This design was run with modified .lib files in place of the original ASAP7 PDK's. Gate delays, capacitances and power were changed (see the excerpt below), so these are not the results of the original ASAP7. The PDK's .lef, .gds and wire RC files are unchanged.

$ cat config.mk
export PLATFORM = asap7
export DESIGN_NAME = button_scan_ctrl
export DESIGN_NICKNAME = d
export VERILOG_FILES = /design/src/rtl/button_scan_pkg.sv /design/src/rtl/button_sync.sv /design/src/rtl/button_scan_ctrl.sv
export SDC_FILE = /design/constraint.sdc
export NUM_CORES = 1
export LEC_CHECK = 0
export BC_NLDM_LIB_FILES = /design/modified/asap7sc7p5t_AO_RVT_FF_nldm_211120.lib /design/modified/asap7sc7p5t_INVBUF_RVT_FF_nldm_220122.lib /design/modified/asap7sc7p5t_OA_RVT_FF_nldm_211120.lib /design/modified/asap7sc7p5t_SIMPLE_RVT_FF_nldm_211120.lib /design/modified/asap7sc7p5t_SEQ_RVT_FF_nldm_220123.lib
export BUFFER_PORTS_ARGS = -buffer_cell BUFx2_ASAP7_75t_R
export CELL_PAD_IN_SITES_DETAIL_PLACEMENT = 1
export CELL_PAD_IN_SITES_GLOBAL_PLACEMENT = 2
export CORE_ASPECT_RATIO = 1.2
export CORE_UTILIZATION = 33
export CORNER = BC
export CTS_BUF_LIST = BUFx16f_ASAP7_75t_R
export CTS_CLUSTER_SIZE = 16
export DETAILED_ROUTE_END_ITERATION = 10
export GPL_ROUTABILITY_DRIVEN = 0
export PLACE_DENSITY = 0.76
export SYNTH_ARGS = -nofsm -noshare
export SYNTH_HDL_FRONTEND = slang
export SYNTH_HIERARCHICAL = 1
export SYNTH_MINIMUM_KEEP_SIZE = 0
export SYNTH_SLANG_ARGS = --single-unit
$ cat constraint.sdc
# times in ps, capacitances in fF
create_clock -name clk -period 235 [get_ports clk]
set_clock_uncertainty 5 [all_clocks]
set_input_delay 35.25 -clock clk [delete_from_list [all_inputs] [get_ports clk]]
set_output_delay 35.25 -clock clk [all_outputs]
set_load 1 [all_outputs]
$ cat src/rtl/button_scan_pkg.sv
// Shared types and defaults for the button scan/debounce controller.
package button_scan_pkg;

    localparam int unsigned N_BTN_DEF      = 8;
    localparam int unsigned STABLE_CNT_DEF = 127;
    localparam int unsigned CNT_W          = 8;

    typedef enum logic [1:0] {
        SCAN     = 2'd0,
        DEBOUNCE = 2'd1,
        EMIT     = 2'd2
    } state_t;

endpackage

$ cat src/rtl/button_sync.sv
// N-bit two-flop synchronizer for asynchronous button levels, reset to 0.
module button_sync
    import button_scan_pkg::*;
#(
    parameter int unsigned WIDTH = N_BTN_DEF
) (
    input  logic             clk,
    input  logic             rst,
    input  logic [WIDTH-1:0] d,
    output logic [WIDTH-1:0] q
);

    logic [WIDTH-1:0] meta;

    always_ff @(posedge clk) begin
        if (rst) begin
            meta <= '0;
            q    <= '0;
        end else begin
            meta <= d;
            q    <= meta;
        end
    end

endmodule

$ cat src/rtl/button_scan_ctrl.sv
// Time-multiplexed button debouncer: one shared counter walks all buttons and
// emits a valid/ready event per accepted level change. BUTTON_SCAN_SYNC_EN adds an input synchronizer.
module button_scan_ctrl
    import button_scan_pkg::*;
#(
    parameter int unsigned N_BTN      = N_BTN_DEF,
    parameter int unsigned STABLE_CNT = STABLE_CNT_DEF
) (
    input  logic                     clk,
    input  logic                     rst,
    input  logic [N_BTN-1:0]         dirty,
    output logic [N_BTN-1:0]         clean,
    output logic                     evt_valid,
    input  logic                     evt_ready,
    output logic [$clog2(N_BTN)-1:0] evt_id,
    output logic                     evt_press,
    output logic                     busy
);

    localparam int unsigned IDX_W = $clog2(N_BTN);

    logic [N_BTN-1:0] sample;

`ifdef BUTTON_SCAN_SYNC_EN
    button_sync #(
        .WIDTH (N_BTN)
    ) u_sync (
        .clk (clk),
        .rst (rst),
        .d   (dirty),
        .q   (sample)
    );
`else
    assign sample = dirty;
`endif

    state_t           state;
    logic [IDX_W-1:0] idx;
    logic [IDX_W-1:0] idx_nxt;
    logic [CNT_W-1:0] cnt;
    logic [CNT_W-1:0] cnt_sat;
    logic             lvl;
    logic             cur;

    assign cur     = sample[idx];
    assign idx_nxt = (idx == IDX_W'(N_BTN - 1)) ? '0 : idx + IDX_W'(1);
    // Counter never wraps; it holds at all-ones.
    assign cnt_sat = (cnt == '1) ? cnt : cnt + CNT_W'(1);

    always_ff @(posedge clk) begin
        if (rst) begin
            state     <= SCAN;
            idx       <= '0;
            cnt       <= '0;
            lvl       <= 1'b0;
            clean     <= '0;
            evt_valid <= 1'b0;
            evt_id    <= '0;
            evt_press <= 1'b0;
            busy      <= 1'b0;
        end else begin
            case (state)
                SCAN: begin
                    if (cur != clean[idx]) begin
                        lvl   <= cur;
                        cnt   <= '0;
                        busy  <= 1'b1;
                        state <= DEBOUNCE;
                    end else begin
                        idx <= idx_nxt;
                    end
                end
                DEBOUNCE: begin
                    if (cur != lvl) begin
                        busy  <= 1'b0;
                        idx   <= idx_nxt;
                        state <= SCAN;
                    end else if (cnt == CNT_W'(STABLE_CNT)) begin
                        // Level held long enough: commit and publish the event.
                        clean[idx] <= lvl;
                        evt_id     <= idx;
                        evt_press  <= lvl;
                        evt_valid  <= 1'b1;
                        state      <= EMIT;
                    end else begin
                        cnt <= cnt_sat;
                    end
                end
                EMIT: begin
                    if (evt_ready) begin
                        evt_valid <= 1'b0;
                        busy      <= 1'b0;
                        idx       <= idx_nxt;
                        state     <= SCAN;
                    end
                end
                default: begin
                    busy      <= 1'b0;
                    evt_valid <= 1'b0;
                    state     <= SCAN;
                end
            endcase
        end
    end

endmodule
$ cat asap7_excerpts/config.mk
# Excerpt of asap7/config.mk
# The design's config.mk overrides what is set with ?=.
export DONT_USE_CELLS          = *x1p*_ASAP7* *xp*_ASAP7*
export DONT_USE_CELLS          += SDF* ICG*
export MIN_ROUTING_LAYER       ?= M2
export MIN_CLK_ROUTING_LAYER   ?= M4
export MAX_ROUTING_LAYER       ?= M7
$ cat asap7_excerpts/tech.lef
# Excerpt of asap7/lef/asap7_tech_1x_201209.lef
LAYER M2
  TYPE ROUTING ;
  DIRECTION HORIZONTAL ;
  WIDTH 0.018 ;
  PITCH 0.045 0.036 ;
END M2
LAYER M3
  TYPE ROUTING ;
  DIRECTION VERTICAL ;
  PITCH 0.036 ;
  WIDTH 0.018 ;
END M3
LAYER M4
  TYPE ROUTING ;
  DIRECTION HORIZONTAL ;
  PITCH 0.048 ;
  WIDTH 0.024 ;
END M4
LAYER M5
  TYPE ROUTING ;
  DIRECTION VERTICAL ;
  PITCH 0.048 ;
  WIDTH 0.024 ;
END M5
LAYER M6
  TYPE ROUTING ;
  DIRECTION HORIZONTAL ;
  PITCH 0.064 ;
  WIDTH 0.032 ;
END M6
LAYER M7
  TYPE ROUTING ;
  DIRECTION VERTICAL ;
  PITCH 0.064 ;
  WIDTH 0.032 ;
  TYPE ROUTING ;
  DIRECTION VERTICAL ;
END M7
# Excerpt of asap7/lef/asap7sc7p5t_28_R_1x_220121a.lef
SITE asap7sc7p5t
  CLASS CORE ;
  SIZE 0.054 BY 0.270 ;
END asap7sc7p5t
$ cat asap7_excerpts/setRC.tcl
# Excerpt of asap7/setRC.tcl
# kohm/um and fF/um, for estimates until the routed wires are extracted.
set_layer_rc -layer M2 -resistance 4.62311E-02 -capacitance 1.84542E-01
set_layer_rc -layer M3 -resistance 3.63251E-02 -capacitance 1.53955E-01
set_layer_rc -layer M4 -resistance 2.03083E-02 -capacitance 1.89434E-01
set_layer_rc -layer M5 -resistance 1.93005E-02 -capacitance 1.71593E-01
set_layer_rc -layer M6 -resistance 1.18619E-02 -capacitance 1.76146E-01
set_layer_rc -layer M7 -resistance 1.25311E-02 -capacitance 1.47030E-01
set_wire_rc -signal -resistance 3.23151E-02 -capacitance 1.73323E-01
set_wire_rc -clock -resistance 5.13971E-02 -capacitance 1.44549E-01
$ cat asap7_excerpts/modified/cells.lib
/* modified .lib (not the original values) */
/* An excerpt, not the whole library; the values are the modified ones that the flow read. Cells:
   for some kinds of gate, the type with the most instances after synthesis (run 1). Some cells of
   the worst setup path after layout (run 1) are included. Delay tables are given for some arcs of
   that path, cut to the rows and columns near its slews and loads. Where several tables fit an
   arc's edges, the slowest sets its delay; tables that set no delay on this path are left out.
   Further tables are examples, with their first few index points only. Units and nominal
   conditions, the same in each file, are given once. Other cells, attributes and tables are
   omitted. */
/* /design/modified/asap7sc7p5t_AO_RVT_FF_nldm_211120.lib (modified) */
library (asap7sc7p5t_AO_RVT_FF_nldm_211120) {
  delay_model : table_lookup;
  capacitive_load_unit (1,ff);
  leakage_power_unit : "1pW";
  time_unit : "1ps";
  voltage_unit : "1V";
  input_threshold_pct_fall : 50;
  input_threshold_pct_rise : 50;
  nom_voltage : 0.77;
  output_threshold_pct_fall : 50;
  output_threshold_pct_rise : 50;
  slew_lower_threshold_pct_fall : 10;
  slew_lower_threshold_pct_rise : 10;
  slew_upper_threshold_pct_fall : 90;
  slew_upper_threshold_pct_rise : 90;
  lu_table_template (delay_template_7x7_x1) {
    variable_1 : input_net_transition;
    variable_2 : total_output_net_capacitance;
  }
  cell (AO21x1_ASAP7_75t_R) {
    area : 0.08748;
    leakage_power () {
      value : 90.2166;
    }
    pin (Y) {
      direction : output;
      function : "(A1 * A2) + (B)";
      timing () {
        related_pin : "B";
        timing_sense : positive_unate;
        timing_type : combinational;
        when : "(!A1 * A2)";
        cell_fall (delay_template_7x7_x1) {
          index_1 ("5, 10");
          index_2 ("0.72, 1.44, 2.88");
          values ( \
            "16.3346, 18.7141, 22.8478", \
            "17.5498, 19.9311, 24.0526" \
          );
        }
      }
    }
    pin (A1) {
      direction : input;
      capacitance : 0.502206;
      rise_capacitance : 0.502206;
      fall_capacitance : 0.495394;
    }
    pin (A2) {
      direction : input;
      capacitance : 0.51368;
      rise_capacitance : 0.51368;
      fall_capacitance : 0.513541;
    }
    pin (B) {
      direction : input;
      capacitance : 0.513915;
      rise_capacitance : 0.507723;
      fall_capacitance : 0.513915;
    }
  }
}
/* /design/modified/asap7sc7p5t_INVBUF_RVT_FF_nldm_220122.lib (modified) */
library (asap7sc7p5t_INVBUF_RVT_FF_nldm_211120) {
  lu_table_template (delay_template_7x7_x1) {
    variable_1 : input_net_transition;
    variable_2 : total_output_net_capacitance;
  }
  cell (BUFx2_ASAP7_75t_R) {
    area : 0.0729;
    leakage_power () {
      value : 172.218;
    }
    pin (Y) {
      direction : output;
      function : "A";
    }
    pin (A) {
      direction : input;
      capacitance : 0.473174;
      rise_capacitance : 0.473174;
      fall_capacitance : 0.472899;
    }
  }
  cell (BUFx6f_ASAP7_75t_R) {
    area : 0.1458;
    pin (Y) {
      direction : output;
      function : "A";
      timing () {
        related_pin : "A";
        timing_sense : positive_unate;
        timing_type : combinational;
        cell_fall (delay_template_7x7_x1) {
          index_1 ("10, 20, 40");
          index_2 ("5.76, 11.52");
          values ( \
            "11.0882, 13.1313", \
            "13.3827, 15.3883", \
            "16.7166, 18.8152" \
          );
        }
      }
    }
    pin (A) {
      direction : input;
      capacitance : 1.09319;
      rise_capacitance : 1.09319;
      fall_capacitance : 1.09029;
    }
  }
  cell (INVx1_ASAP7_75t_R) {
    area : 0.04374;
    leakage_power () {
      value : 70.451;
    }
    pin (Y) {
      direction : output;
      function : "!A";
      timing () {
        related_pin : "A";
        timing_sense : negative_unate;
        timing_type : combinational;
        cell_rise (delay_template_7x7_x1) {
          index_1 ("5, 10");
          index_2 ("0.72, 1.44");
          values ( \
            "4.11845, 5.68443", \
            "5.29046, 7.01793" \
          );
        }
      }
    }
    pin (A) {
      direction : input;
      capacitance : 0.670042;
      rise_capacitance : 0.670004;
      fall_capacitance : 0.670042;
    }
  }
}
/* /design/modified/asap7sc7p5t_OA_RVT_FF_nldm_211120.lib (modified) */
library (asap7sc7p5t_OA_RVT_FF_nldm_211120) {
  lu_table_template (delay_template_7x7_x1) {
    variable_1 : input_net_transition;
    variable_2 : total_output_net_capacitance;
  }
  power_lut_template (power_template_7x7_x1) {
    variable_1 : input_transition_time;
    variable_2 : total_output_net_capacitance;
  }
  cell (OA211x2_ASAP7_75t_R) {
    area : 0.11664;
    leakage_power () {
      value : 158.213;
    }
    pin (Y) {
      direction : output;
      function : "(A1 * B * C) + (A2 * B * C)";
      timing () {
        related_pin : "B";
        timing_sense : positive_unate;
        timing_type : combinational;
        when : "(A1 * A2 * C)";
        cell_fall (delay_template_7x7_x1) {
          index_1 ("5, 10");
          index_2 ("1.44, 2.88, 5.76");
          values ( \
            "27.6166, 30.7258, 35.6647", \
            "29.3269, 32.4325, 37.3828" \
          );
        }
      }
      internal_power () {
        related_pin : "C";
        when : "(!A1 * A2 * B)";
        rise_power (power_template_7x7_x1) {
          index_1 ("5, 10, 20");
          index_2 ("1.44, 2.88, 5.76");
          values ( \
            "0.292664, 0.300315, 0.31209", \
            "0.28995, 0.297342, 0.309219", \
            "0.286581, 0.292826, 0.296468" \
          );
        }
      }
    }
    pin (A1) {
      direction : input;
      capacitance : 0.654811;
      rise_capacitance : 0.649333;
      fall_capacitance : 0.654811;
    }
    pin (A2) {
      direction : input;
      capacitance : 0.690207;
      rise_capacitance : 0.689781;
      fall_capacitance : 0.690207;
    }
    pin (B) {
      direction : input;
      capacitance : 0.528791;
      rise_capacitance : 0.528791;
      fall_capacitance : 0.520652;
    }
    pin (C) {
      direction : input;
      capacitance : 0.541186;
      rise_capacitance : 0.541186;
      fall_capacitance : 0.531362;
    }
  }
}
/* /design/modified/asap7sc7p5t_SIMPLE_RVT_FF_nldm_211120.lib (modified) */
library (asap7sc7p5t_SIMPLE_RVT_FF_nldm_250407) {
  lu_table_template (delay_template_7x7) {
    variable_1 : input_net_transition;
    variable_2 : total_output_net_capacitance;
  }
  power_lut_template (power_template_7x7) {
    variable_1 : input_transition_time;
    variable_2 : total_output_net_capacitance;
  }
  cell (AND3x1_ASAP7_75t_R) {
    area : 0.08748;
    cell_leakage_power : 78.0236;
    leakage_power () {
      value : 78.0236;
    }
    pin (Y) {
      direction : output;
      function : "(A * B * C)";
      timing () {
        related_pin : "A";
        timing_sense : positive_unate;
        timing_type : combinational;
        cell_rise (delay_template_7x7) {
          index_1 ("5, 10");
          index_2 ("0.72, 1.44, 2.88");
          values ( \
            "10.1017, 11.7435, 14.5469", \
            "10.907, 12.5396, 15.3387" \
          );
        }
      }
    }
    pin (A) {
      direction : input;
      capacitance : 0.607589;
      rise_capacitance : 0.606752;
      fall_capacitance : 0.607589;
    }
    pin (B) {
      direction : input;
      capacitance : 0.569576;
      rise_capacitance : 0.569576;
      fall_capacitance : 0.559187;
    }
    pin (C) {
      direction : input;
      capacitance : 0.600238;
      rise_capacitance : 0.600238;
      fall_capacitance : 0.589135;
    }
  }
  cell (NAND2x1_ASAP7_75t_R) {
    area : 0.08748;
    cell_leakage_power : 119.027;
    leakage_power () {
      value : 119.027;
    }
    pin (Y) {
      direction : output;
      function : "(!A) + (!B)";
      internal_power () {
        related_pin : "B";
        rise_power (power_template_7x7) {
          index_1 ("5, 10, 20");
          index_2 ("0.72, 1.44, 2.88");
          values ( \
            "0.461006, 0.504028, 0.543393", \
            "0.420464, 0.457791, 0.501207", \
            "0.406132, 0.428462, 0.458419" \
          );
        }
      }
    }
    pin (A) {
      direction : input;
      capacitance : 1.10056;
      rise_capacitance : 1.10056;
      fall_capacitance : 1.06622;
    }
    pin (B) {
      direction : input;
      capacitance : 1.10216;
      rise_capacitance : 1.10052;
      fall_capacitance : 1.10216;
    }
  }
  cell (NAND2x2_ASAP7_75t_R) {
    area : 0.1458;
    pin (Y) {
      direction : output;
      function : "(!A) + (!B)";
      timing () {
        related_pin : "A";
        timing_sense : negative_unate;
        timing_type : combinational;
        cell_fall (delay_template_7x7) {
          index_1 ("10, 20");
          index_2 ("1.44, 2.88");
          values ( \
            "7.57228, 9.54394", \
            "8.83937, 11.1158" \
          );
        }
      }
    }
    pin (A) {
      direction : input;
      capacitance : 2.14107;
      rise_capacitance : 2.14107;
      fall_capacitance : 2.07691;
    }
    pin (B) {
      direction : input;
      capacitance : 2.2662;
      rise_capacitance : 2.26231;
      fall_capacitance : 2.2662;
    }
  }
  cell (NOR2x1_ASAP7_75t_R) {
    area : 0.08748;
    cell_leakage_power : 62.3871;
    leakage_power () {
      value : 62.3871;
    }
    pin (Y) {
      direction : output;
      function : "(!A * !B)";
      timing () {
        related_pin : "A";
        timing_sense : negative_unate;
        timing_type : combinational;
        cell_rise (delay_template_7x7) {
          index_1 ("5, 10");
          index_2 ("0.72, 1.44, 2.88");
          values ( \
            "7.13901, 9.12662, 13.0141", \
            "8.42133, 10.4724, 14.3794" \
          );
        }
      }
    }
    pin (A) {
      direction : input;
      capacitance : 1.25286;
      rise_capacitance : 1.21066;
      fall_capacitance : 1.25286;
    }
    pin (B) {
      direction : input;
      capacitance : 1.26982;
      rise_capacitance : 1.26982;
      fall_capacitance : 1.26756;
    }
  }
  cell (OR3x1_ASAP7_75t_R) {
    area : 0.08748;
    cell_leakage_power : 112.85;
    leakage_power () {
      value : 112.85;
    }
    pin (Y) {
      direction : output;
      function : "(A) + (B) + (C)";
    }
    pin (A) {
      direction : input;
      capacitance : 0.53603;
      rise_capacitance : 0.53603;
      fall_capacitance : 0.535023;
    }
    pin (B) {
      direction : input;
      capacitance : 0.502813;
      rise_capacitance : 0.493197;
      fall_capacitance : 0.502813;
    }
    pin (C) {
      direction : input;
      capacitance : 0.52994;
      rise_capacitance : 0.519194;
      fall_capacitance : 0.52994;
    }
  }
  cell (OR3x2_ASAP7_75t_R) {
    area : 0.10206;
    pin (Y) {
      direction : output;
      function : "(A) + (B) + (C)";
      timing () {
        related_pin : "B";
        timing_sense : positive_unate;
        timing_type : combinational;
        cell_fall (delay_template_7x7) {
          index_1 ("5, 10, 20, 40");
          index_2 ("1.44, 2.88, 5.76");
          values ( \
            "18.8828, 21.1931, 24.9191", \
            "19.7224, 22.0293, 25.7595", \
            "21.4957, 23.7965, 27.5288", \
            "24.7878, 27.1332, 30.9098" \
          );
        }
      }
    }
    pin (A) {
      direction : input;
      capacitance : 0.536748;
      rise_capacitance : 0.536748;
      fall_capacitance : 0.5359;
    }
    pin (B) {
      direction : input;
      capacitance : 0.50277;
      rise_capacitance : 0.493059;
      fall_capacitance : 0.50277;
    }
    pin (C) {
      direction : input;
      capacitance : 0.527595;
      rise_capacitance : 0.516902;
      fall_capacitance : 0.527595;
    }
  }
  cell (XNOR2x1_ASAP7_75t_R) {
    area : 0.17496;
    pin (Y) {
      direction : output;
      function : "(A * B) + (!A * !B)";
      timing () {
        related_pin : "B";
        timing_sense : positive_unate;
        timing_type : combinational;
        when : "A";
        cell_fall (delay_template_7x7) {
          index_1 ("20, 40");
          index_2 ("0.72, 1.44, 2.88");
          values ( \
            "15.0018, 16.4924, 19.2142", \
            "18.6606, 20.1974, 22.9485" \
          );
        }
      }
    }
    pin (A) {
      direction : input;
      capacitance : 1.95022;
      rise_capacitance : 1.89843;
      fall_capacitance : 1.95022;
    }
    pin (B) {
      direction : input;
      capacitance : 1.97112;
      rise_capacitance : 1.95454;
      fall_capacitance : 1.97112;
    }
  }
  cell (XNOR2x2_ASAP7_75t_R) {
    area : 0.16038;
    cell_leakage_power : 327.254;
    leakage_power () {
      value : 327.254;
    }
    pin (Y) {
      direction : output;
      function : "(A * B) + (!A * !B)";
    }
    pin (A) {
      direction : input;
      capacitance : 1.2554;
      rise_capacitance : 1.24796;
      fall_capacitance : 1.2554;
    }
    pin (B) {
      direction : input;
      capacitance : 1.17663;
      rise_capacitance : 1.17663;
      fall_capacitance : 1.06513;
    }
  }
}
/* /design/modified/asap7sc7p5t_SEQ_RVT_FF_nldm_220123.lib (modified) */
library (asap7sc7p5t_SEQ_RVT_FF_nldm_220123) {
  lu_table_template (delay_template_7x7) {
    variable_1 : input_net_transition;
    variable_2 : total_output_net_capacitance;
  }
  power_lut_template (passive_power_template_7x1) {
    variable_1 : input_transition_time;
  }
  cell (DFFHQNx1_ASAP7_75t_R) {
    area : 0.2916;
    leakage_power () {
      value : 299.889;
    }
    pin (QN) {
      direction : output;
      function : "IQN";
      timing () {
        related_pin : "CLK";
        timing_sense : non_unate;
        timing_type : rising_edge;
        cell_rise (delay_template_7x7) {
          index_1 ("5, 10");
          index_2 ("1.44, 2.88");
          values ( \
            "35.9736, 41.2569", \
            "37.4607, 42.75" \
          );
        }
      }
    }
    pin (CLK) {
      direction : input;
      capacitance : 0.610752;
      rise_capacitance : 0.605415;
      fall_capacitance : 0.610752;
      internal_power () {
        when : "(!D * !QN)";
        fall_power (passive_power_template_7x1) {
          index_1 ("5, 10, 20");
          values ( \
            "1.35039, 1.33949, 1.32978" \
          );
        }
      }
    }
    pin (D) {
      direction : input;
      capacitance : 0.726979;
      rise_capacitance : 0.726979;
      fall_capacitance : 0.72453;
    }
    ff (IQN,IQNN) {
      clocked_on : "CLK";
      next_state : "!D";
    }
  }
}
Results with the modified .lib:
# After elaboration in Yosys (flattened, before gate mapping)

Index checks and enable logic that the tools add are counted.

Add/sub/neg operators: 2
Magnitude comparators: 2
Equal/unequal tests: 16
Mux-type cells: 29
Bitwise logic cells: 2
Reduce and logical (&&, ||, !) cells: 11

Operators with widths:

| kind                  | number |
|---|---|
| $mux W8               | 4 |
| $ne A2 B2 Y1 const B  | 8 |
| $pmux W8 S2           | 1 |
| $mux W3               | 4 |
| $pmux W3 S3           | 1 |
| $reduce_and A3 Y1     | 3 |
| $add A8 B1 Y8 const B | 1 |
| $bwmux W8             | 1 |
| $eq A8 B7 Y1 const B  | 1 |
| $eq A8 B8 Y1 const B  | 1 |
| $mux W1               | 8 |
| $mux W2               | 4 |
| $reduce_and A4 Y1     | 2 |
| $bmux W1 S3           | 2 |
| $pmux W1 S3           | 2 |
| $pmux W2 S3           | 1 |
| $reduce_and A5 Y1     | 1 |
| $lt A3 B4 Y1 const B  | 1 |
| $add A3 B1 Y3 const B | 1 |
| $demux W1 S3          | 1 |
| $eq A3 B3 Y1 const B  | 1 |
| $ge A3 B1 Y1 const B  | 1 |
| $ne A3 B3 Y1 const B  | 1 |
| $reduce_bool A3 Y1    | 1 |
| 8 further kinds       | 10 |

Flip-flop bits (word level): 28
Input port bits: 11
Output and inout bits: 14
Logic and storage cells: 71

# Depth between registers and ports, before layout

Gate-level depths: netlist (run 1).

Word-level depth: 5
Depth in mapped cells: 11

# Least setup slack after synthesis (run 1)

Ideal clock, no wire load.

Path type: register -> register
From: register idx[0]
To: register idx[2]
Library setup time: 14.8 ps
Arrival: 212.1 ps
Required time: 215.2 ps
Path slack: 3.1 ps
Cell stages (with the launch flop): 11
Path buffers: 2
Period minus slack after synthesis: 231.9 ps
Path through: DFFHQNx1 BUFx6f BUFx3 NAND2x1 OA211x2 OR3x1 NAND2x1 XNOR2x2 AO221x1 NAND2x1 AO21x1

Longest elaborated chain between the ends: 5

RTL lines:

| element                         | line                                           | text |
|---|---|---|
| start, declared                 | button_scan_ctrl.sv:38                         | `logic [IDX_W-1:0] idx;` |
| start signal, assigned          | button_scan_ctrl.sv:70                         | `idx <= idx_nxt;` |
| start signal, assigned          | button_scan_ctrl.sv:76                         | `idx <= idx_nxt;` |
| start signal, assigned          | button_scan_ctrl.sv:93                         | `idx <= idx_nxt;` |
| $bmux W1 S3 (on tied branches)  | button_scan_ctrl.sv:45, button_scan_ctrl.sv:64 |  |
| $mux W1 (on tied branches)      | button_scan_ctrl.sv:45, button_scan_ctrl.sv:64 |  |
| $ne A1 B1 Y1 (on tied branches) | button_scan_ctrl.sv:64, button_scan_ctrl.sv:74 |  |
| $ne A2 B2 Y1 (no line)          | -                                              |  |
| $reduce_and A4 Y1 (no line)     | -                                              |  |

Parallel ways exist; a longest one is shown, timed or not. The select of a mux whose other input is x is not followed.
A chain may end at the register's enable or synchronous reset.

# Worst setup path in the final report (run 1)

From: register idx[0]
To: register clean[1]

Longest elaborated chain between the ends: 5

RTL lines:

| element                                                              | line                                           | text |
|---|---|---|
| $lt A3 B4 Y1 (not written as such), or another cell as far along     | button_scan_ctrl.sv:80                         | `clean[idx] <= lvl;` |
| $logic_and A1 B1 Y1 (not written as such) or $mux W1 (tied branches) | button_scan_ctrl.sv:80, button_scan_ctrl.sv:45 |  |
| $mux W1 (not written as such) or $ne A1 B1 Y1 (tied branches)        | button_scan_ctrl.sv:80, button_scan_ctrl.sv:74 |  |
| $demux W1 S3 or $not A1 Y1 (tied branches)                           | -                                              |  |
| $bwmux W8 or $reduce_and A3 Y1 (tied branches)                       | -                                              |  |
| end signal, assigned by index                                        | button_scan_ctrl.sv:80                         |  |
| end, declared                                                        | button_scan_ctrl.sv:12                         | `output logic [N_BTN-1:0] clean,` |

Parallel ways exist; a longest one is shown, timed or not. The select of a mux whose other input is x is not followed.

# Cells and area after synthesis (run 1), for the excerpt's cell types

Cells by type:

| cell type                     | number | area (µm²) |
|---|---|---|
| INVx1                         | 35     | 1.531 |
| DFFHQNx1                      | 28     | 8.165 |
| NAND2x1                       | 19     | 1.662 |
| OA211x2                       | 15     | 1.750 |
| AND3x1                        | 13     | 1.137 |
| AO21x1                        | 11     | 0.962 |
| OR3x1                         | 10     | 0.875 |
| BUFx2                         | 9      | 0.656 |
| NOR2x1                        | 8      | 0.700 |
| XNOR2x2                       | 3      | 0.481 |
| BUFx6f                        | 2      | 0.292 |
| XNOR2x1                       | 1      | 0.175 |
| NAND2x2                       | 1      | 0.146 |
| OR3x2                         | 1      | 0.102 |
| types not in the excerpt (16) | 48     | 5.599 |
| all cells                     | 204    | 24.232 |

# Worst setup path after layout (run 1), arc by arc

Loads are pin plus wire capacitance. Wire resistance can move a delay away from a plain table lookup.

Path type: register -> register
Launch clock arrival: 20.7 ps

Arc by arc:

| cell type | pins      | edge in and out | input wire delay (ps) | slew at the input (ps) | load (fF) | arc delay (ps) |
|---|---|---|---|---|---|---|
| DFFHQNx1  | CLK to QN | rise to rise    | 0.0                   | 7.7                    | 1.79      | 38.0 |
| BUFx6f    | A to Y    | rise to rise    | 0.1                   | 19.0                   | 14.64     | 14.7 |
| NAND2x2   | A to Y    | rise to fall    | 1.2                   | 15.1                   | 0.58      | 6.9 |
| OA211x2   | B to Y    | fall to fall    | 0.0                   | 6.4                    | 0.58      | 26.3 |
| AO21x1    | B to Y    | fall to fall    | 0.0                   | 9.7                    | 0.88      | 18.0 |
| OA21x2    | A2 to Y   | fall to fall    | 0.1                   | 8.8                    | 5.95      | 26.3 |
| XNOR2x1   | B to Y    | fall to fall    | 0.9                   | 22.1                   | 1.68      | 17.3 |
| OR3x2     | B to Y    | fall to fall    | 0.2                   | 12.6                   | 2.38      | 21.6 |
| BUFx6f    | A to Y    | fall to fall    | 0.2                   | 10.1                   | 8.17      | 11.3 |
| OR4x1     | D to Y    | fall to fall    | 0.2                   | 8.7                    | 0.92      | 21.2 |
| AOI211x1  | A2 to Y   | fall to rise    | 0.1                   | 8.8                    | 0.81      | 11.4 |

Arrival: 236.8 ps
Required time: 239.4 ps
Path slack: 2.6 ps

Results with the modified .lib:
==> metrics.md, run 1 <==
| Metric | Value |
|---|---|
| Synth Warn # | 32 |
| Die width | 9.82 um |
| Total GRT Usage | under 10% |
| Fin crit period | roughly 230 ps |
| ANT nets after route | 0 |
| Diode count | 0 |
| Layout cell share with drive strength beyond 1 | 34.5% |
| 1st-pass router iterations | 2 |
| Die ar. | between 100 and 150 um^2 |
| Commonest non-fill, non-tap cell in the layout | INVx1 |
| Max Freq | 4.30 GHz |
| TritonCTS Buffers | 3 |
| R2R Path Start | idx[0]$_SDFFE_PP0P_ |
| Kind of critical path | reg2reg |
| DR vias | 1815 |
| CP Data Arrival Time | approximately 240 ps |
| Post-CTS Hold Buffers | 0 |
| Wirelength per Cell | about 1.6 um |
| Port bufs | 24 |
| M4 routed WL | 21 um |
| Detailed Place HPWL | 379 um |
| M2 WL | 222 um |
| Maximum vdd drop | 12500 uV |
| Global-route wire length before repair | approximately 800 um |
| Vias in the first global route | 1746 |
| CP Capture Type | flop |
| Critical Path End | clean[1]$_SDFFE_PP0P_ |
| Leakage | 33.4 nW |
| Starting density of the core | 33.9% |
| RSZ-0062 raised after global routing | yes |
| Mapped Avg Cell Area | 0.119 um^2 |
| Max_cap viols | 0 |
| Syn_nets | ~220 |
| Cells after Synth | 204 |
| CTS tree | built |
| H-tree lvl count | 1 |
| Hold WC Path Type | in2reg |
| M3 wire len | roughly 250 um |
| Crit-path max FO | 14 |
| Seq/Total Area, Yosys | around a third |
| Most frequent cells in the layout | 35 x INVx1, 28 x DFFHQNx1, 24 x BUFx2 |
| Top Metal Used | M5 |
| Ports | 25 |
| Core Util, Final | 41.7% |
| Placed cell areas | 28.5 um^2 |
| Period utilization | a little under 100% |
| Max Slew Vio Count | 0 |
| Total grt overflow | 0 |
| R2r setup slk | 3 ps |
| Placeable Area | 71.4 um^2 |
| Die Ht | between 10 and 15 um |
| R2R cell count | 10 |
| Max transition margin | 76.2% |
| Maximum buffer depth of the clock tree | 2 |
| Total power | 1.26 mW |
| Fin Hold WS | 25.7 ps |
| Syn-to-layout area delta | 23.0% |
| Power density cells | 42200 nW/um^2 |
| # nets final | 251 |
| Fin area | 29.8 um^2 |
| Yosys reg bits | 28 |
| Final setup fails | 0 |
| Reg-to-reg critical path endpoint | clean[1]$_SDFFE_PP0P_ |
| DR DRC count | 0 |
| Status | complete, no violations |
| TNS Setup | 0 ps |
| Crit start category | flop |
| CP startpoint | idx[0]$_SDFFE_PP0P_ |
| Final wirelength | roughly 500 um |
| Area of the mapped netlist | 24.2 um^2 |
| Clk pin slew, worst setup/hold paths | 9 ps |
| Worst-margin pin slew | around 76 ps |
| DR iter-0 viols | 20 |
| CTS sink count | 28 |
| Fin. Hold Viols | 0 |
| Worst-Skew Late Latency | 22 ps |
| Row count | 34 |
| Count of different cell masters after synthesis | 30 |
| Clock root buffer | BUFx16f |
| Via density | 5.93 |
| Worst EP required | 239 ps |
| Largest net degree at the start of global routing | 20 |
-- worst min-delay path by stage --
stage	from	end	cells past startpoint
after floorplan	busy$_SDFFE_PP0P_	busy$_SDFFE_PP0P_	1
after global placement	busy$_SDFFE_PP0P_	busy$_SDFFE_PP0P_	1
after detailed placement	busy$_SDFFE_PP0P_	busy$_SDFFE_PP0P_	1
after CTS	evt_ready	state[1]$_SDFFE_PP0P_	3
after global routing	evt_ready	state[1]$_SDFFE_PP0P_	3
final	evt_ready	state[1]$_SDFFE_PP0P_	3
-- worst max-delay path, cell delays in order, from the launching register on --
cell and delay (ps):
DFFHQNx1 38, BUFx6f 15, NAND2x2 7, OA211x2 26
AO21x1 18, OA21x2 26, XNOR2x1 17, OR3x2 22
BUFx6f 11, OR4x1 21, AOI211x1 11
-- metrics by stage --
stage	std cells	worst slack, ps
after floorplan	204	3.07
after global placement	300	0.154
after detailed placement	300	-2.17
after CTS	303	0.483
after global routing	306	-2.20
final	306	2.60
-- flip-flops by register name (all words and copies together), names as in the netlist --
signal,flops
evt_valid,1
lvl,1
evt_press,1
clean,8
idx,3
state,2
evt_id,3
busy,1
cnt,8
-- cell type report --
class / instances / area (um^2)
Fill cell: 479 / 41.6
Clock buffer: 3 / 0.962
Multi-Input combinational cell: 128 / 13.5
Tap cell: 68 / 1.98
Sequential cell: 28 / 8.16
Timing Repair Buffer: 43 / 3.65
Inverter: 36 / 1.59
-- routing by layer --
metal / global-route usage [%] / vias up
M5: 1.39 / 0
M1: - / 767
M3: 12.0 / 57
M7: 0 / -
M6: 0 / 0
M4: 0.972 / 13
M2: 12.9 / 978
-- kinds of logic after synthesis --
group / after synthesis / synth area share, %
flops: 28 / 33.7
simple gates: 74 / 27.9
buf+inv: 48 / 10.8
xor+xnor: 5 / 3.37
compound gates: 49 / 24.2
-- what timing repair did --
| item | 4_1_cts | 5_1_grt |
|---|---|---|
| setup endpoints to repair | 0 | 8 |
| gates resized for setup | 0 | 1 |
| setup buffers | 0 | 3 |
-- synth_stat cells (all sizes together) --
cell type	instances	area, um^2
AND2	7	0.612
OR2	3	0.262
OR4	2	0.204
XNOR2	4	0.656
OAI21	1	0.117
DFFHQN	28	8.16
AO221	3	0.437
AOI211	7	1.22
OA21	3	0.306
AOI21	3	0.350
NOR2	8	0.700
XOR2	1	0.160
BUF	12	1.04
AO32	4	0.467
NAND2	20	1.81
AO21	11	0.962
AND3	13	1.14
INV	36	1.59
OR5	1	0.117
OA211	15	1.75
OR3	11	0.977
AND5	1	0.117
AND4	8	0.816
AO22	2	0.262
-- power by group --
group | internal [mW] | switching, mW
Combinational | 0.355 | 0.228
Clock | 0.200 | 0.0692
Sequential | 0.394 | 0.0100
No activity file was read; power rests on OpenSTA's default activity.
==> inputs of run 2 (changes only) <==
- PLACE_DENSITY: 0.76 -> not set
- PLACE_DENSITY_LB_ADDON: not set -> 0.3
Results with the modified .lib:
==> run 2 against run 1 <==
Compared with the run above: hold slack lost 1.1 ps; via count grew 2.4%; critical path depth is the same; core utilization grew 0.55 points; power grew 1.9%; worst setup slack gained 2.8 ps; combinational power grew 4.1%; cell area grew 1.3%; first-iteration DRC count grew 120%.
==> metrics.md, run 2 (synthesis gave the netlist of run 1 again) <==
| Metric | Value |
|---|---|
| TritonCTS Buffers | 3 (unchanged) |
| Fin area | 30.2 um^2 (+1.3%) |
| Top flop regs | clean: 8 flops, cnt: 8 flops |
| Crit start category | flop |
| H-tree lvl count | 1 (unchanged) |
| Row count | 34 (unchanged) |
| Via density | 5.99 (+1.0%) |
| Clk pin slew, worst setup/hold paths | 10 ps (about the same) |
| Layout cell share with drive strength beyond 1 | 35.5% (+1.1 points) |
| Die ar. | 112 um^2 (unchanged) |
| Period utilization | 97.7% (-1.2 points) |
| Ports | 25 (unchanged) |
| Starting density of the core | 33.9% (unchanged) |
| DR DRC count | 0 (unchanged) |
| Combinational Power Share | 47.4% (+0.9 points) |
| Port bufs | 24 (unchanged) |
| ANT nets after route | 0 (unchanged) |
| Worst-Skew Late Latency | 23 ps (about the same) |
| Total GRT Usage | 5.77% (+0.12 points) |
| Crit-path max FO | 6 (-8) |
| Fin. Hold Viols | 0 (unchanged) |
| Die Ht | 11.4 um (unchanged) |
| CP Data Arrival Time | 237 ps (about the same) |
| Max Slew Vio Count | 0 (unchanged) |
| CTS tree | built |
| Worst EP required | 242 ps (+3 ps) |
| # nets final | 255 (+1.6%) |
| Setup ws final | 5.35 ps (+2.76 ps) |
| Internal power | 0.969 mW (+2.1%) |
| Vias in the first global route | 1777 (+1.8%) |
| Sequential power share | 31.6% (-0.5 points) |
| Detailed Place HPWL | 386 um (+1.7%) |
| Placed cell areas | 28.4 um^2 (-0.20%) |
| RSZ-0062 raised after global routing | no |
| Commonest non-fill, non-tap cell in the layout | INVx1 |
| Diode count | 0 (unchanged) |
| Worst-margin pin slew | 73.1 ps (-3.14 ps) |
| Hold WC Path Type | in2reg |
| Syn-to-layout area delta | 24.6% |
| Final setup fails | 0 (unchanged) |
| Largest net degree at the start of global routing | 20 (unchanged) |
| Max_cap viols | 0 (unchanged) |
| Core Util, Final | 42.3% (+0.55 points) |
| TNS Setup | 0 ps (unchanged) |
| CTS sink count | 28 (unchanged) |
| Fill count | 483 (+0.84%) |
| Global-route wire length before repair | 829 um (+1.5%) |
| Fin crit period | 230 ps (-2.76 ps) |
| DR iter-0 viols | 44 (+120%) |
| Total power | 1.28 mW (+1.9%) |
| Clock Power Share | 21.0% (-0.4 points) |
| Psw | 0.311 mW (+1.2%) |
| Maximum vdd drop | 13500 uV (+7.5%) |
| Kind of critical path | reg2reg |
| Total grt overflow | 0 (unchanged) |
| Final wirelength | 518 um (+2.8%) |
| CP Capture Type | flop |
| Sw Share | 24.3% (-0.16 points) |
| Die width | 9.82 um (unchanged) |
| Clock root buffer | BUFx16f |
| Leakage | 34.2 nW (+2.5%) |
| Placeable Area | 71.4 um^2 (unchanged) |
| Max Freq | 4.35 GHz (+1.2%) |
| Post-CTS Hold Buffers | 0 (unchanged) |
| Setup WS pre-CTS | 0.250 ps (+2.42 ps) |
| Max transition margin | 77.2% (+0.98 points) |
| Wirelength per Cell | 1.67 um (+1.5%) |
| DR vias | 1858 (+2.4%) |
| Power density cells | 42400 nW/um^2 (+0.57%) |
| 1st-pass router iterations | 4 (+2) |
| Most frequent cells in the layout | 35 x INVx1, 28 x DFFHQNx1, 25 x BUFx2 |
| Maximum buffer depth of the clock tree | 2 (unchanged) |
| Status | complete, no violations |
-- run 2: cell count changes in the layout (fill, tap and decap cells not counted) --
| cell | change |
|---|---|
| BUFx2 | +1 |
| BUFx3 | +2 |
| BUFx6f | +1 |
-- run 2: power groups by stage --
stage                     Combinational [mW]  Sequential (mW)  Clock (mW)
after CTS                              0.549            0.405       0.271
after detailed placement               0.547            0.413           0
after global routing                   0.629            0.406       0.274
after global placement                 0.548            0.413           0
after floorplan                        0.428            0.413           0
final                                  0.608            0.404       0.269
-- run 2: cell type report --
class                      instances  area [um^2]  area share, %
clock buffer                       3        0.962           3.19
inverter                          36         1.59           5.26
multi-input combinational        128         13.5           44.6
sequential                        28         8.16           27.0
tap                               68         1.98           6.57
timing repair buffer              47         4.04           13.4
-- run 2: stage by stage --
stage	hold slack, ps	cells
after CTS	25.7	303
final	24.7	310
after global routing	26.9	310
after global placement	30.9	300
after detailed placement	30.8	300
after floorplan	29.3	204
-- run 2: metal layers --
metal / wire length (um) / vias up / global-route usage, %
M4: 21 / 14 / 0.972
M2: 216 / 999 / 12.5
M5: 11 / 0 / 1.70
M6: 0 / 0 / 0
M3: 268 / 70 / 12.5
M7: 0 / - / 0
M1: - / 775 / -
-- run 2: worst max-delay path: stages (launching register included) --
cell	delay [ps]
DFFHQNx1	38
BUFx6f	13
NAND2x2	6
OA211x2	26
AO21x1	18
OA21x2	25
BUFx3	12
XNOR2x2	15
AO221x2	30
NAND2x1	13
AO21x1	16
-- run 2: path summary, 6_finish.rpt --
check,start,endpoint,slack [ps],depth (start not counted)
worst max-delay path,idx[0]$_SDFFE_PP0P_,idx[2]$_SDFFE_PP0P_,5,10
worst min-delay path,evt_ready,state[1]$_SDFFE_PP0P_,25,3
worst max register to register,idx[0]$_SDFFE_PP0P_,idx[2]$_SDFFE_PP0P_,5,10
worst min register to register,busy$_SDFFE_PP0P_,busy$_SDFFE_PP0P_,31,1
-- run 2: repair_timing --
action / 4_1_cts / 5_1_grt
setup buffers: 0 / 6
endpoints found under the setup margin: 0 / 5
hold endpoints to repair: 0 / 0
resized for setup: 0 / 3
==> inputs of run 3 (changes only) <==
- SETUP_SLACK_MARGIN: not set -> 10.0
Results with the modified .lib:
==> run 3 against run 2 <==
Compared with the run above: clock power increased by 4%; core utilization increased by 0.14 points; power increased by 2.3%; via count decreased by 0.54%; count of clock-buffer cells in the layout unchanged; register-to-register slack improved by 2 ps; largest power group unchanged; hold slack improved by 0.58 ps; first-iteration DRC count decreased by 9.1%.
==> metrics.md, run 3 (synthesis gave the netlist of run 1 again) <==
| Metric | Value |
|---|---|
| Post-CTS Hold Buffers | 0 (unchanged) |
| M4 routed WL | 19 um (-9.5%) |
| M3 wire len | 281 um (+4.9%) |
| Die width | 9.82 um (unchanged) |
| Leakage | 34.3 nW (+0.10%) |
| M2 WL | 212 um (-1.9%) |
| ANT nets after route | 0 (unchanged) |
| Status | complete, no violations |
| Max Slew Vio Count | 0 (unchanged) |
| Layout cell share with drive strength beyond 1 | 36.6% (+1.1 points) |
| Crit-path max FO | 7 (+1) |
| Kind of critical path | reg2reg |
| Via density | 5.94 (-0.86%) |
| 1st-pass router iterations | 3 (-1) |
| Commonest non-fill, non-tap cell in the layout | INVx1 |
| Clk pin slew, worst setup/hold paths | 9 ps (about the same) |
| Worst-Skew Late Latency | 22 ps (about the same) |
| Total grt overflow | 0 (unchanged) |
| Worst-margin pin slew | 78.4 ps (+5.34 ps) |
| Setup ws final | 7.72 ps (+2.37 ps) |
| CP Data Arrival Time | 232 ps (-5 ps) |
| CP Capture Type | flop |
| Global-route wire length before repair | 869 um (+4.8%) |
| Power density cells | 43300 nW/um^2 (+2.0%) |
| Starting density of the core | 33.9% (unchanged) |
| Worst EP required | 239 ps (-3 ps) |
| Final wirelength | 527 um (+1.7%) |
| Vias in the first global route | 1856 (+4.4%) |
| Largest net degree at the start of global routing | 20 (unchanged) |
| CTS sink count | 28 (unchanged) |
| Detailed Place HPWL | 405 um (+4.9%) |
| Final Non-Filler Cells | 311 (+0.32%) |
| Maximum vdd drop | 9010 uV (-33%) |
| DR DRC count | 0 (unchanged) |
| Ports | 25 (unchanged) |
| Total GRT Usage | 6.10% (+0.33 points) |
| Die Ht | 11.4 um (unchanged) |
| TNS Setup | 0 ps (unchanged) |
| Crit start category | flop |
| Diode count | 0 (unchanged) |
| Hold WC Path Type | in2reg |
| Dpl cells | 301 (+0.33%) |
| Max_cap viols | 0 (unchanged) |
| Period utilization | 96.7% (-1.0 points) |
| Fin. Hold Viols | 0 (unchanged) |
| Max transition margin | 75.5% (-1.7 points) |
| Fin crit period | 227 ps (-2.37 ps) |
| Wirelength per Cell | 1.69 um (+1.4%) |
| Row count | 34 (unchanged) |
| Clock root buffer | BUFx16f |
| Top flop regs | clean: 8 flops, cnt: 8 flops |
| DR vias | 1848 (-0.54%) |
| TritonCTS Buffers | 3 (unchanged) |
| Die ar. | 112 um^2 (unchanged) |
| Syn-to-layout area delta | 25.0% |
| Maximum buffer depth of the clock tree | 2 (unchanged) |
| # nets final | 255 (unchanged) |
| Setup WS pre-CTS | -0.863 ps (-1.11 ps) |
| RSZ-0062 raised after global routing | yes |
| Most frequent cells in the layout | 35 x INVx1, 28 x DFFHQNx1, 24 x BUFx2 |
| H-tree lvl count | 1 (unchanged) |
| Port bufs | 24 (unchanged) |
| Final setup fails | 0 (unchanged) |
| DR iter-0 viols | 40 (-9.1%) |
| Placeable Area | 71.4 um^2 (unchanged) |
| CTS tree | built |
| Max Freq | 4.40 GHz (+1.0%) |
-- run 3: per-stage QoR --
| stage | instance area [um^2] | power (mW) | hold slack (ps) | utilization (%) |
|---|---|---|---|---|
| CTS | 30.0 | 1.28 | 25.1 | 42.0 |
| global placement | 28.5 | 0.981 | 30.7 | 40.0 |
| floorplan | 24.5 | 0.864 | 29.3 | - |
| global route | 30.3 | 1.34 | 25.9 | 42.4 |
| finish | 30.3 | 1.31 | 25.3 | 42.4 |
| detailed placement | 28.5 | 0.982 | 30.9 | 40.0 |
-- run 3: layout make-up --
class	count	area (um^2)
Tap cell	68	1.98
Clock inverter	1	0.0875
Fill cell	497	41.1
Multi-Input combinational cell	128	13.6
Sequential cell	28	8.16
Inverter	36	1.59
Timing Repair Buffer	47	3.88
Clock buffer	3	0.962
-- run 3: report_power, final --
group | total [mW] | internal [mW] | switching [mW]
clock network | 0.281 | 0.205 | 0.0764
registers | 0.406 | 0.394 | 0.0117
logic | 0.624 | 0.388 | 0.235
-- run 3: worst paths after layout --
path | cells past startpoint | to | slack, ps | from
worst max register to register | 10 | clean[1]$_SDFFE_PP0P_ | 8 | idx[0]$_SDFFE_PP0P_
worst min register to register | 1 | busy$_SDFFE_PP0P_ | 31 | busy$_SDFFE_PP0P_
worst min-delay path | 3 | state[1]$_SDFFE_PP0P_ | 25 | evt_ready
worst max-delay path | 10 | clean[1]$_SDFFE_PP0P_ | 8 | idx[0]$_SDFFE_PP0P_
-- run 3: timing repair --
item | 4_1_cts | 5_1_grt
pin swaps | 8 | 4
setup endpoints to repair | 14 | 17
cloned | 0 | 0
setup buffers | 4 | 2
resized for setup | 3 | 2
-- run 3: critical path, cell delays in order, from the launching register on --
cell and delay [ps]:
DFFHQNx1 38, BUFx6f 13, NAND2x2 6, OA211x2 26, AO21x1 18, OA21x2 27, XNOR2x1 18, OR3x2 22
BUFx6f 10, OR4x1 20, AOI211x1 11
-- run 3: layer usage --
layer,global-route usage (%),vias up,part of all wire [%]
M4,1.01,14,3.6
M7,0,-,0
M6,0,0,0
M5,1.58,0,2.5
M3,14.1,58,53
M2,12.5,1000,40
M1,-,776,-
